[config.mk]
export PLATFORM = ihp-sg13g2
export DESIGN_NAME = tile_row_prefetcher
export DESIGN_NICKNAME = d
export VERILOG_FILES = /design/src/rtl/tile_row_prefetcher.sv
export SDC_FILE = /design/constraint.sdc
export NUM_CORES = 1
export LEC_CHECK = 0
export ABC_AREA = 1
export BUFFER_PORTS_ARGS = -buffer_cell sg13g2_buf_2
export CORE_ASPECT_RATIO = 1.5
export CORE_MARGIN = 20
export CORE_UTILIZATION = 57
export CTS_CLUSTER_SIZE = 8
export DETAILED_ROUTE_END_ITERATION = 16
export GPL_TIMING_DRIVEN = 0
export PLACE_DENSITY = 0.72
export SLEW_MARGIN = 20
export SYNTH_ARGS = -nofsm -noshare
export SYNTH_HDL_FRONTEND = slang
export SYNTH_SLANG_ARGS = --single-unit
export TNS_END_PERCENT = 30
[constraint.sdc]
create_clock -name i_clk -period 3.5 [get_ports i_clk]
set_clock_uncertainty 0.05 [all_clocks]
set_input_delay 0.7 -clock i_clk [delete_from_list [all_inputs] [get_ports i_clk]]
set_output_delay 0.7 -clock i_clk [all_outputs]
set_load 0.05 [all_outputs]
[src/rtl/tile_row_prefetcher.sv]
// rtl/tile_row_prefetcher.sv - double-buffered tile row cache filled from a generator port shared with a query port
module tile_row_prefetcher #(
    parameter int TILES_PER_ROW = 80,
    parameter int GAP_TILE      = 12
) (
    input  logic       i_clk,
    input  logic       i_rst,
    input  logic       i_row_req,
    input  logic [6:0] i_row,
    input  logic       i_swap,
    output logic [6:0] o_gen_tile_x,
    output logic [6:0] o_gen_tile_y,
    input  logic [3:0] i_gen_tile_no,
    input  logic [6:0] i_rd_tile_x,
    output logic [3:0] o_rd_tile_no,
    input  logic       i_q_valid,
    input  logic [6:0] i_q_tile_x,
    input  logic [6:0] i_q_tile_y,
    output logic       o_q_ready,
    output logic       o_q_valid,
    output logic [3:0] o_q_tile_no,
    output logic       o_busy,
    output logic       o_row_ready,
    output logic       o_underrun
);

    typedef enum logic {IDLE, FILL} state_t;

    localparam logic [6:0] LAST_COL = 7'(TILES_PER_ROW - 1);
    localparam logic [6:0] NUM_COLS = 7'(TILES_PER_ROW);
    localparam logic [3:0] GAP_NO   = 4'(GAP_TILE);

    state_t     state_q, state_d;
    logic [6:0] col_q, col_d;
    logic [6:0] row_q, row_d;
    logic       front_q, front_d;
    logic       row_ready_q, row_ready_d;
    logic       underrun_q, underrun_d;
    logic       wrote_q;
    logic       q_valid_q;
    logic [3:0] q_tile_no_q, q_tile_no_d;
    logic [3:0] rd_tile_no_q;
    logic       q_accept;
    logic       fill_we;

    logic [3:0] bank0 [TILES_PER_ROW];
    logic [3:0] bank1 [TILES_PER_ROW];

    always_comb begin
        state_d     = state_q;
        col_d       = col_q;
        row_d       = row_q;
        front_d     = front_q;
        row_ready_d = row_ready_q;
        underrun_d  = underrun_q;

        // Query wins only after a fill write, so neither side starves.
        o_q_ready    = (state_q == IDLE) || wrote_q;
        q_accept     = i_q_valid && o_q_ready;
        fill_we      = (state_q == FILL) && !q_accept && !i_row_req;
        o_gen_tile_x = q_accept ? i_q_tile_x : col_q;
        o_gen_tile_y = q_accept ? i_q_tile_y : row_q;
        q_tile_no_d  = q_accept ? i_gen_tile_no : q_tile_no_q;

        if (fill_we) begin
            col_d = col_q + 7'd1;
        end

        if (i_swap) begin
            if (row_ready_q) begin
                front_d     = !front_q;
                row_ready_d = 1'b0;
            end else begin
                underrun_d = 1'b1;
            end
        end

        // Swap is resolved above first, so a simultaneous request fills the new back bank.
        if (i_row_req) begin
            state_d     = FILL;
            col_d       = 7'd0;
            row_d       = i_row;
            row_ready_d = 1'b0;
        end else if (fill_we && (col_q == LAST_COL)) begin
            state_d     = IDLE;
            col_d       = 7'd0;
            row_ready_d = 1'b1;
        end
    end

    always_ff @(posedge i_clk or posedge i_rst) begin
        if (i_rst) begin
            state_q      <= IDLE;
            col_q        <= 7'd0;
            row_q        <= 7'd0;
            front_q      <= 1'b0;
            row_ready_q  <= 1'b0;
            underrun_q   <= 1'b0;
            wrote_q      <= 1'b0;
            q_valid_q    <= 1'b0;
            q_tile_no_q  <= 4'd0;
            rd_tile_no_q <= 4'd0;
        end else begin
            state_q      <= state_d;
            col_q        <= col_d;
            row_q        <= row_d;
            front_q      <= front_d;
            row_ready_q  <= row_ready_d;
            underrun_q   <= underrun_d;
            wrote_q      <= fill_we;
            q_valid_q    <= q_accept;
            q_tile_no_q  <= q_tile_no_d;
            if (i_rd_tile_x < NUM_COLS) begin
                rd_tile_no_q <= front_q ? bank1[i_rd_tile_x] : bank0[i_rd_tile_x];
            end else begin
                rd_tile_no_q <= GAP_NO;
            end
        end
    end

    always_ff @(posedge i_clk) begin
        if (fill_we) begin
            if (front_q) begin
                bank0[col_q] <= i_gen_tile_no;
            end else begin
                bank1[col_q] <= i_gen_tile_no;
            end
        end
    end

    assign o_rd_tile_no = rd_tile_no_q;
    assign o_q_valid    = q_valid_q;
    assign o_q_tile_no  = q_tile_no_q;
    assign o_busy       = (state_q == FILL);
    assign o_row_ready  = row_ready_q;
    assign o_underrun   = underrun_q;

endmodule
==> results of run 1 <==
-- cells by family after synthesis --
family                    synth area share
AOI/OAI and AO/OA                   0.1459
xor gates and xnor gates         0.0002220
buffers and inverters               0.1250
DFF                                 0.5005
muxes                             0.003885
other                            0.0001110
and+or+nand+nor                     0.2243
-- through the flow --
stage	cell area (µm²)	setup TNS (ns)	setup slack (ns)	util
finish	77330	-0.1410	-0.06163	0.6800
global route	77330	0	0.002209	0.6800
CTS	77320	0	0.03560	0.6800
detailed placement	72180	-1.325	-0.4698	0.6348
global placement	70480	0	0.7815	0.6198
floorplan	70020	0	1.254	-
-- layer usage --
| layer | routed length [µm] | part of all wire | GRT usage | vias up |
|---|---|---|---|---|
| Metal5 | 3204 | 0.014 | 0.006621 | - |
| Metal1 | - | - | - | 15260 |
| Metal3 | 86760 | 0.38 | 0.2822 | 2588 |
| Metal4 | 44720 | 0.20 | 0.09264 | 221 |
| Metal2 | 92850 | 0.41 | 0.4491 | 15920 |
-- cell usage after synthesis --
library cell / instances / area share
sg13g2_a21o_1: 7 / 0.0014
sg13g2_a21oi_1: 639 / 0.089
sg13g2_a21oi_2: 40 / 0.0089
sg13g2_a221oi_1: 2 / 0.00044
sg13g2_a22oi_1: 4 / 0.00066
sg13g2_and2_1: 3 / 0.00042
sg13g2_buf_1: 85 / 0.0094
sg13g2_buf_16: 2 / 0.0014
sg13g2_buf_2: 65 / 0.0090
sg13g2_buf_4: 49 / 0.011
sg13g2_buf_8: 217 / 0.078
sg13g2_dfrbpq_1: 668 / 0.50
sg13g2_inv_1: 169 / 0.014
sg13g2_inv_2: 9 / 0.0010
sg13g2_inv_4: 4 / 0.00067
sg13g2_inv_8: 1 / 0.00028
sg13g2_mux2_1: 14 / 0.0039
sg13g2_nand2_1: 420 / 0.047
sg13g2_nand2_2: 6 / 0.0010
sg13g2_nand2b_1: 232 / 0.032
sg13g2_nand2b_2: 1 / 0.00022
sg13g2_nand3_1: 344 / 0.048
sg13g2_nand3b_1: 7 / 0.0014
sg13g2_nor2_1: 517 / 0.057
sg13g2_nor2_2: 201 / 0.033
sg13g2_nor2b_1: 2 / 0.00028
sg13g2_nor3_1: 22 / 0.0031
sg13g2_nor4_1: 2 / 0.00033
sg13g2_o21ai_1: 331 / 0.046
sg13g2_or3_1: 1 / 0.00019
sg13g2_tiehi: 1 / 0.00011
sg13g2_xnor2_1: 1 / 0.00022
-- final cells by class --
| class | count | area, µm² |
|---|---|---|
| repair buffers | 286 | 2179 |
| inverters | 183 | 1047 |
| clock buffers | 113 | 5126 |
| fillers | 5574 | 36390 |
| clock inverters | 1 | 10.89 |
| plain buffers | 418 | 7127 |
| flip-flops and latches | 668 | 32720 |
| multi-input cells | 2796 | 24470 |
| tie cells | 640 | 4645 |
-- flip-flops by register name, indices dropped and copies added (netlist names) --
signal and flops:
col_q 7, bank0 320, wrote_q 1, o_q_tile_no 4
o_busy 1, o_rd_tile_no 4, o_q_valid 1, o_row_ready 1
front_q 1, bank1 320, row_q 7, o_underrun 1
-- worst max path at each step --
stage,to,depth (start not counted),slack [ns],start
after floorplan,o_gen_tile_x[0],5,1.25,i_q_valid
after global placement,o_rd_tile_no[0],10,0.78,i_rd_tile_x[3]
after detailed placement,o_rd_tile_no[0],16,-0.47,i_rd_tile_x[2]
after CTS,o_rd_tile_no[0],16,0.04,i_rd_tile_x[0]
after global routing,o_rd_tile_no[0],16,0.002,i_rd_tile_x[2]
final,o_rd_tile_no[1],15,-0.06,i_rd_tile_x[2]
-- power groups by stage --
stage	Combinational, mW	Sequential, mW	Clock (mW)
2_1_floorplan	0.805	10.6	0
3_5_place_dp	1.54	10.6	0
3_3_place_gp	1.37	10.6	0
6_report	1.62	10.5	7.16
5_1_grt	1.69	10.5	7.35
4_1_cts	1.55	10.5	7.07
-- cells in the final DEF (no fill, tap or decap), drive strengths merged, types with 4 or more instances in the layout --
cell,n
mux2,14
a21oi,679
nand2b,233
dfrbpq,668
buf,817
nand3b,7
nor2,718
a22oi,4
tiehi,640
inv,184
a21o,7
o21ai,331
nand3,344
nor3,22
nand2,426
-- tightest hold or removal path, stage by stage (launching register included) --
cell and delay, ns:
sg13g2_dfrbpq_1 0.18, sg13g2_inv_1 0.03, sg13g2_o21ai_1 0.04
==> flow_summary.toml, run 1 <==
[drt]
drt_pass_1_iters = 5
drc = 0
route.detailed.vias_per_inst = 6.657
wire_per_inst_um = 44.57
antenna_violating_nets_post_route = 0
initialDrtViolationCount = 3885
route.vias.total = 33980
wirelength_um = 227500

[worst_hold_path]
timing.hold.worst.class = "flop to flop"
worstHoldPathCells = 2
hold_path_end = "o_underrun"
min_from = "o_underrun"

[floorplanning]
std_cell_rows = 109
core_um2 = 113700
io_pins = 64
floorplan.tapcells = 0
die_width_um = 316.5
fp.dieH_um = 454.8
start_util = 0.5749
die-area_um2 = 144000

[logic_synthesis]
post_synth_inst_count = 4066
synth_area_per_cell_um2 = 16.08
register_bit_count_reported_by_yosys = 668
yosysUniqueCellTypes = 32
mappedNetlistArea_um2 = 65380
yosys_warnings = 1
synth-seq-area-share = 0.5005

[setup_path]
cp.arrival_ns = 3.65
cp_max_fo = 8
launch_point_of_the_worst_reg_to_reg_path = "front_q"
timing.rr.end = "bank1[60][1]"
critical-path-max-stage-delay_ns = 0.48
critPathSlowestCell = "sg13g2_buf_1"
critical_path.endpoint_type = "flop"
worst-setup-path-type = "primary input to flop"
timing.critical_path.cells = "buf_8 > buf_8 > buf_1 > buf_8 > buf_1 > buf_2 > buf_1 > nor2_1 > o21ai_1 > nand3_1 > a21oi_1 > nor2_1 > nand2_1 > nand2_1 > a21oi_1"
timing.reg2reg.setup_slack_ns = 0.87
start_kind = "primary input"
timing.critical_path.max_delay_family = "buffers and inverters"
timing.critical_path.required_ns = 3.59
worst_r2r_path_depth = 12
critPathBufInv = 7

[sta]
clock.fmax_mhz = 280.8
slew-limit-headroom = 0.7091
final_report_hold_violation_count = 0
fin_ws_ns = -0.06163
setup_violations = 3
finalHoldWorstSlack_ns = 0.2356
setup_repair_after_global_routing_missed_its_margin = "no"
pins_over_their_slew_limit = 0
worst_pin_slew_ns = 0.7293
fanout_violations = 1
period_minus_slack_ns = 3.562
final_min_period_over_clock_period = 1.018

[grt]
antenna_found_initial = 4
grt_pass1_vias = 30610
grt_first_pass_wirelength_um = 300400
gr-total-overflow = 0
grt_start_max_net_pins = 17
track_usage = 0.2021

[clock_tree]
cts.repair.resized = 1
cts_max_level = 4
clock_sink_count = 668
cts_post_setup_buffers_inserted = 0
clk_root_buffer_cell = "sg13g2_buf_16"
clk_pin_slew_worst_paths_ns = 0.02
worst_skew_pair.late_latency_ns = 0.35
cts_hold_buffers = 0
tritoncts_clock_tree = "done"
cts_buffer_depth = 3
numCtsBuffers = 101

[place]
port_buffers = 51
dpl.cell_count = 4991
final_replace_weighted_congestion = 0.5632
dp_hpwl_um = 181200

[pwr]
seq_power_share = 0.544
power.combinational.fraction = 0.084
power-per-cell-area_nw_per_um2 = 249.4
total_power_mw = 19.28
switching_share = 0.1939
power_frac_clock = 0.371
cell_internal_pwr_mw = 15.54
leakagePower_nw = 2806
net-switching-power_mw = 3.739
worst_vdd_drop_v = 0.01013

[layout]
post_route_cells_drive_above_1_share = 0.1500
instances_no_fill = 5105
antenna_cells = 0
flow.area_growth_from_synthesis_pct = 18.28
design.final.nets = 5131

[status]
outcome = "finished, violations left"
violated_checks = "fanout limit, setup timing"

[run]
cap_violations = 0
Power figures use the tool's default switching activity.
==> run 2, diff against run 1 <==
--- a/config.mk
+++ b/config.mk
@@ -8,12 +8,12 @@
 export ABC_AREA = 1
 export BUFFER_PORTS_ARGS = -buffer_cell sg13g2_buf_2
 export CORE_ASPECT_RATIO = 1.5
-export CORE_MARGIN = 20
 export CORE_UTILIZATION = 57
 export CTS_CLUSTER_SIZE = 8
 export DETAILED_ROUTE_END_ITERATION = 16
 export GPL_TIMING_DRIVEN = 0
 export PLACE_DENSITY = 0.72
+export RECOVER_POWER = 50
 export SLEW_MARGIN = 20
 export SYNTH_ARGS = -nofsm -noshare
 export SYNTH_HDL_FRONTEND = slang
==> flow_summary.toml, run 2 (synthesized netlist as in run 1, its figures left out) <==
[pwr]
power-per-cell-area_nw_per_um2 = 255.6
worst_vdd_drop_v = 0.01260
leakagePower_nw = 2828
total_power_mw = 19.24

[sta]
setup_repair_after_global_routing_missed_its_margin = "yes"
final_min_period_over_clock_period = 1.004
setup_violations = 2
clock.fmax_mhz = 284.6
finalHoldWorstSlack_ns = 0.2413
fin_ws_ns = -0.01409
slew-limit-headroom = 0.6944
final_report_hold_violation_count = 0
period_minus_slack_ns = 3.514
worst_pin_slew_ns = 0.7664
pins_over_their_slew_limit = 0
fanout_violations = 1
setup_total_negative_slack_ns = -0.01947

[setup_path]
critPathBufInv = 10
critPathSlowestCell = "sg13g2_buf_1"
cp_max_fo = 8
critical-path-max-stage-delay_ns = 0.37
timing.critical_path.required_ns = 3.61
worst_path_most_repeated_cell = "sg13g2_buf_8"
cp.arrival_ns = 3.62
timing.critical_path.cells = "buf_8 > inv_4 > buf_8 > buf_1 > buf_8 > buf_1 > buf_8 > buf_2 > buf_8 > buf_1 > a21oi_1 > o21ai_1 > nand3_1 > a21oi_1 > nand2_1 > a21oi_1"
worst-setup-path-type = "primary input to flop"
timing.critical_path.max_delay_family = "buffers and inverters"
critical_path.endpoint_type = "flop"
start_kind = "primary input"

[grt]
antenna_found_initial = 4
grt_first_pass_wirelength_um = 300700
track_usage = 0.2069
grt_start_max_net_pins = 17
gr-total-overflow = 0
grt_pass1_vias = 31030

[layout]
final_util = 0.6619
antenna_cells = 0
post_route_cells_drive_above_1_share = 0.1076
layout_commonest_cell = "sg13g2_dfrbpq_1"
leading_cell_types_in_the_layout_fill_and_taps_excluded = "668 x sg13g2_dfrbpq_1, 640 x sg13g2_tiehi, 639 x sg13g2_a21oi_1"
fillerInstances = 5872
final_cell_area_um2 = 75270
design.final.nets = 5130
largest_registers = "bank0: 320 flops, bank1: 320 flops"
flow.area_growth_from_synthesis_pct = 15.13
instances_no_fill = 5104

[drt]
drc = 0
wire_per_inst_um = 44.44
initialDrtViolationCount = 4525
wirelength_um = 226800
antenna_violating_nets_post_route = 0
route.detailed.vias_per_inst = 6.754
drt_pass_1_iters = 5
route.vias.total = 34470

[worst_hold_path]
timing.hold.worst.class = "flop to flop"

[place]
port_buffers = 51
placement.setup.worst_slack_ns = -0.4754
dpl_cell_area_um2 = 72180
dp_hpwl_um = 180100
dpl.cell_count = 4990
final_replace_weighted_congestion = 0.5804

[clock_tree]
cts_buffer_depth = 3
clk_pin_slew_worst_paths_ns = 0.02
clk_root_buffer_cell = "sg13g2_buf_16"
tritoncts_clock_tree = "done"
clock_sink_count = 668
numCtsBuffers = 101
worst_skew_pair.late_latency_ns = 0.34
cts_hold_buffers = 0
cts_max_level = 4

[floorplanning]
io_pins = 64
start_util = 0.5749
die-area_um2 = 140100
fp.dieH_um = 449.8
floorplan.tapcells = 0
std_cell_rows = 109
core_um2 = 113700
die_width_um = 311.5

[status]
violated_checks = "fanout limit, setup timing"
outcome = "finished, violations left"

[run]
cap_violations = 0
## run 2: cell count changes in the layout (fill, tap and decap cells not counted), sizes merged
cell,previous run,this run
buf,817,816
## run 2: final timing paths
path,from,endpoint,slack (ns),depth (start not counted)
worst min-delay path,o_q_tile_no[3],o_q_tile_no[3],0.24,2
max in group asynchronous,i_rst,o_q_tile_no[2],1.88,5
worst max register to register,wrote_q,bank1[60][1],0.64,17
min in group asynchronous,i_rst,front_q,0.98,3
worst max-delay path,i_rd_tile_x[2],o_rd_tile_no[0],-0.01,16
worst min register to register,o_q_tile_no[3],o_q_tile_no[3],0.24,2
## run 2: layout make-up
type,count,area (µm²),area share
Tie cell,640,4645,0.06171
Multi-Input combinational cell,2796,24120,0.3205
Buffer,418,5461,0.07256
Clock inverter,1,10.89,0.0001446
Inverter,183,1034,0.01374
Clock buffer,113,5126,0.06810
Sequential cell,668,32720,0.4348
Timing Repair Buffer,285,2148,0.02854
## run 2: worst register-to-register path: stages (launching register included)
cell,delay [ns]
sg13g2_dfrbpq_1,0.17
sg13g2_nand2b_2,0.08
sg13g2_nand2_1,0.07
sg13g2_buf_8,0.09
sg13g2_inv_4,0.03
sg13g2_nor2_2,0.03
sg13g2_nand2_1,0.06
sg13g2_inv_1,0.22
sg13g2_nand2_2,0.06
sg13g2_buf_1,0.25
sg13g2_buf_16,0.15
sg13g2_buf_1,0.53
sg13g2_buf_16,0.24
sg13g2_buf_1,0.30
sg13g2_nor2_2,0.18
sg13g2_buf_8,0.13
sg13g2_nor2_2,0.05
sg13g2_a21oi_2,0.03
## run 2: per-layer routing
metal   wire length, µm  up-vias  global-route usage  part of all wire
Metal2            93350    16260              0.4839              0.41
Metal5             2168        -            0.001607            0.0096
Metal3            88580     2751              0.2920              0.39
Metal1                -    15260                   -                 -
Metal4            42700      199             0.07711              0.19
## run 2: what timing repair did
item	CTS	global route
setup buffers	0	0
resized for setup	1	6
pin swaps	0	0
hold endpoints to repair	0	0
endpoints found under the setup margin	1	3
## run 2: report_power, final
part / internal [mW] / switching (mW) / total [mW]
clock network: 4.69 / 2.48 / 7.17
logic: 0.414 / 1.16 / 1.57
registers: 10.4 / 0.0821 / 10.5
==> run 3, diff against run 2 <==
--- a/config.mk
+++ b/config.mk
@@ -8,11 +8,11 @@
 export ABC_AREA = 1
 export BUFFER_PORTS_ARGS = -buffer_cell sg13g2_buf_2
 export CORE_ASPECT_RATIO = 1.5
-export CORE_UTILIZATION = 57
+export CORE_UTILIZATION = 60
 export CTS_CLUSTER_SIZE = 8
 export DETAILED_ROUTE_END_ITERATION = 16
 export GPL_TIMING_DRIVEN = 0
-export PLACE_DENSITY = 0.72
+export PLACE_DENSITY = 0.76
 export RECOVER_POWER = 50
 export SLEW_MARGIN = 20
 export SYNTH_ARGS = -nofsm -noshare
==> flow_summary.toml, run 3 (synthesized netlist as in run 1, its figures left out) <==
[status]
outcome = "finished, violations left"
violated_checks = "fanout limit, setup timing"

[pwr]
power-per-cell-area_nw_per_um2 = 255.3
net-switching-power_mw = 3.690
leakagePower_nw = 2480
seq_power_share = 0.547
worst_vdd_drop_v = 0.008018
switching_share = 0.1922
power.combinational.fraction = 0.082
power_frac_clock = 0.372
cell_internal_pwr_mw = 15.51

[clock_tree]
cts_post_setup_buffers_inserted = 0
clk_root_buffer_cell = "sg13g2_buf_16"
numCtsBuffers = 101
clock_sink_count = 668
cts_buffer_depth = 3
worst_skew_pair.late_latency_ns = 0.34
tritoncts_clock_tree = "done"
cts_max_level = 4
clk_pin_slew_worst_paths_ns = 0.02
cts.repair.resized = 1
cts_hold_buffers = 0

[setup_path]
critPathBufInv = 9
cp.arrival_ns = 3.75
critPathSlowestCell = "sg13g2_buf_1"
timing.critical_path.max_delay_family = "buffers and inverters"
critical-path-max-stage-delay_ns = 0.42
worst-setup-path-type = "primary input to flop"
critical_path.endpoint_type = "flop"
start_kind = "primary input"
timing.critical_path.cells = "buf_8 > buf_8 > buf_1 > buf_8 > buf_1 > buf_8 > buf_1 > buf_4 > buf_1 > o21ai_1 > nand3_1 > nand3_1 > a21oi_1 > nor2_1 > a21oi_1 > nand2_1"
cp_max_fo = 8
timing.critical_path.required_ns = 3.63

[floorplanning]
floorplan.tapcells = 0
core_um2 = 107700
die-area_um2 = 133800
fp.dieH_um = 439.3
io_pins = 64
start_util = 0.6070
die_width_um = 304.5
std_cell_rows = 106

[worst_hold_path]
timing.hold.worst.class = "flop to flop"

[grt]
grt_first_pass_wirelength_um = 296800
track_usage = 0.2126
gr-total-overflow = 0
grt_pass1_vias = 30850
grt_start_max_net_pins = 17
antenna_found_initial = 7

[layout]
leading_cell_types_in_the_layout_fill_and_taps_excluded = "668 x sg13g2_dfrbpq_1, 640 x sg13g2_tiehi, 639 x sg13g2_a21oi_1"
layout_commonest_cell = "sg13g2_dfrbpq_1"
post_route_cells_drive_above_1_share = 0.1064
fillerInstances = 5258
largest_registers = "bank0: 320 flops, bank1: 320 flops"
final_cell_area_um2 = 75210
instances_no_fill = 5104
design.final.nets = 5130
flow.area_growth_from_synthesis_pct = 15.04
antenna_cells = 0

[drt]
route.vias.total = 34420
wire_per_inst_um = 43.70
route.detailed.vias_per_inst = 6.744
wirelength_um = 223100
drt_pass_1_iters = 5
initialDrtViolationCount = 4498
antenna_violating_nets_post_route = 0
drc = 0

[place]
dpl.cell_count = 4990
dp_hpwl_um = 176400
port_buffers = 51
dpl_cell_area_um2 = 72180
final_replace_weighted_congestion = 0.6196

[sta]
fanout_violations = 1
clock.fmax_mhz = 275.6
period_minus_slack_ns = 3.629
fin_ws_ns = -0.1290
final_min_period_over_clock_period = 1.037
setup_repair_after_global_routing_missed_its_margin = "no"
worst_pin_slew_ns = 0.7132
final_report_hold_violation_count = 0
finalHoldWorstSlack_ns = 0.2360
slew-limit-headroom = 0.7156
pins_over_their_slew_limit = 0
setup_violations = 3

[run]
cap_violations = 0
## run 3: area by class of cell
class	instances	area [µm²]	area share
flip-flops and latches	668	32720	0.4351
multi-input cells	2796	24120	0.3208
plain buffers	418	5403	0.07184
clock buffers	113	5126	0.06815
tie cells	640	4645	0.06176
repair buffers	285	2143	0.02849
inverters	183	1034	0.01375
clock inverters	1	10.89	0.0001447
## run 3: final timing paths
| kind | start | end | slack (ns) | cells after the start |
|---|---|---|---|---|
| max in group asynchronous | i_rst | o_q_tile_no[1] | 1.94 | 5 |
| min in group asynchronous | i_rst | front_q | 0.91 | 3 |
| setup / recovery | i_rd_tile_x[2] | o_rd_tile_no[3] | -0.13 | 16 |
| hold / removal | o_underrun | o_underrun | 0.24 | 2 |
| setup reg to reg | wrote_q | bank1[60][2] | 0.62 | 17 |
| hold reg to reg | o_underrun | o_underrun | 0.24 | 2 |
## run 3: worst reg2reg max path: stages, from the launching register on
cell and delay (ns):
sg13g2_dfrbpq_1 0.17, sg13g2_nand2b_2 0.08, sg13g2_nand2_1 0.07, sg13g2_buf_8 0.09, sg13g2_inv_4 0.02, sg13g2_nor2_2 0.03
sg13g2_nand2_1 0.08, sg13g2_inv_1 0.21, sg13g2_nand2_1 0.07, sg13g2_buf_1 0.20, sg13g2_buf_1 0.22, sg13g2_buf_1 0.52
sg13g2_buf_16 0.22, sg13g2_buf_1 0.32, sg13g2_nor2_2 0.17, sg13g2_buf_8 0.13, sg13g2_nor2_2 0.06, sg13g2_a21oi_2 0.03
## run 3: power groups by stage
stage               logic (mW)  clock network, mW  registers [mW]
CTS                       1.53               7.05            10.5
global route              1.63               7.33            10.5
global placement          1.35                  0            10.6
detailed placement        1.52                  0            10.6
finish                    1.57               7.14            10.5
floorplan                0.805                  0            10.6
## run 3: routing by layer
metal / share of wire / wire, µm / up-vias / GRT usage
Metal5: 0.012 / 2638 / - / 0.004010
Metal4: 0.20 / 45550 / 236 / 0.1012
Metal3: 0.38 / 85870 / 2913 / 0.2958
Metal2: 0.40 / 89000 / 16040 / 0.4763
Metal1: - / - / 15230 / -
## run 3: metrics by stage
| stage | TNS (ns) | utilization | setup WS (ns) | power, mW |
|---|---|---|---|---|
| 2_1_floorplan | 0 | - | 1.254 | 11.37 |
| 3_5_place_dp | -1.212 | 0.6701 | -0.4817 | 12.10 |
| 6_report | -0.2320 | 0.6983 | -0.1290 | 19.20 |
| 4_1_cts | 0 | 0.7179 | 0.006063 | 19.08 |
| 5_1_grt | 0 | 0.6983 | 0.004993 | 19.46 |
| 3_3_place_gp | 0 | 0.6544 | 0.7979 | 11.92 |
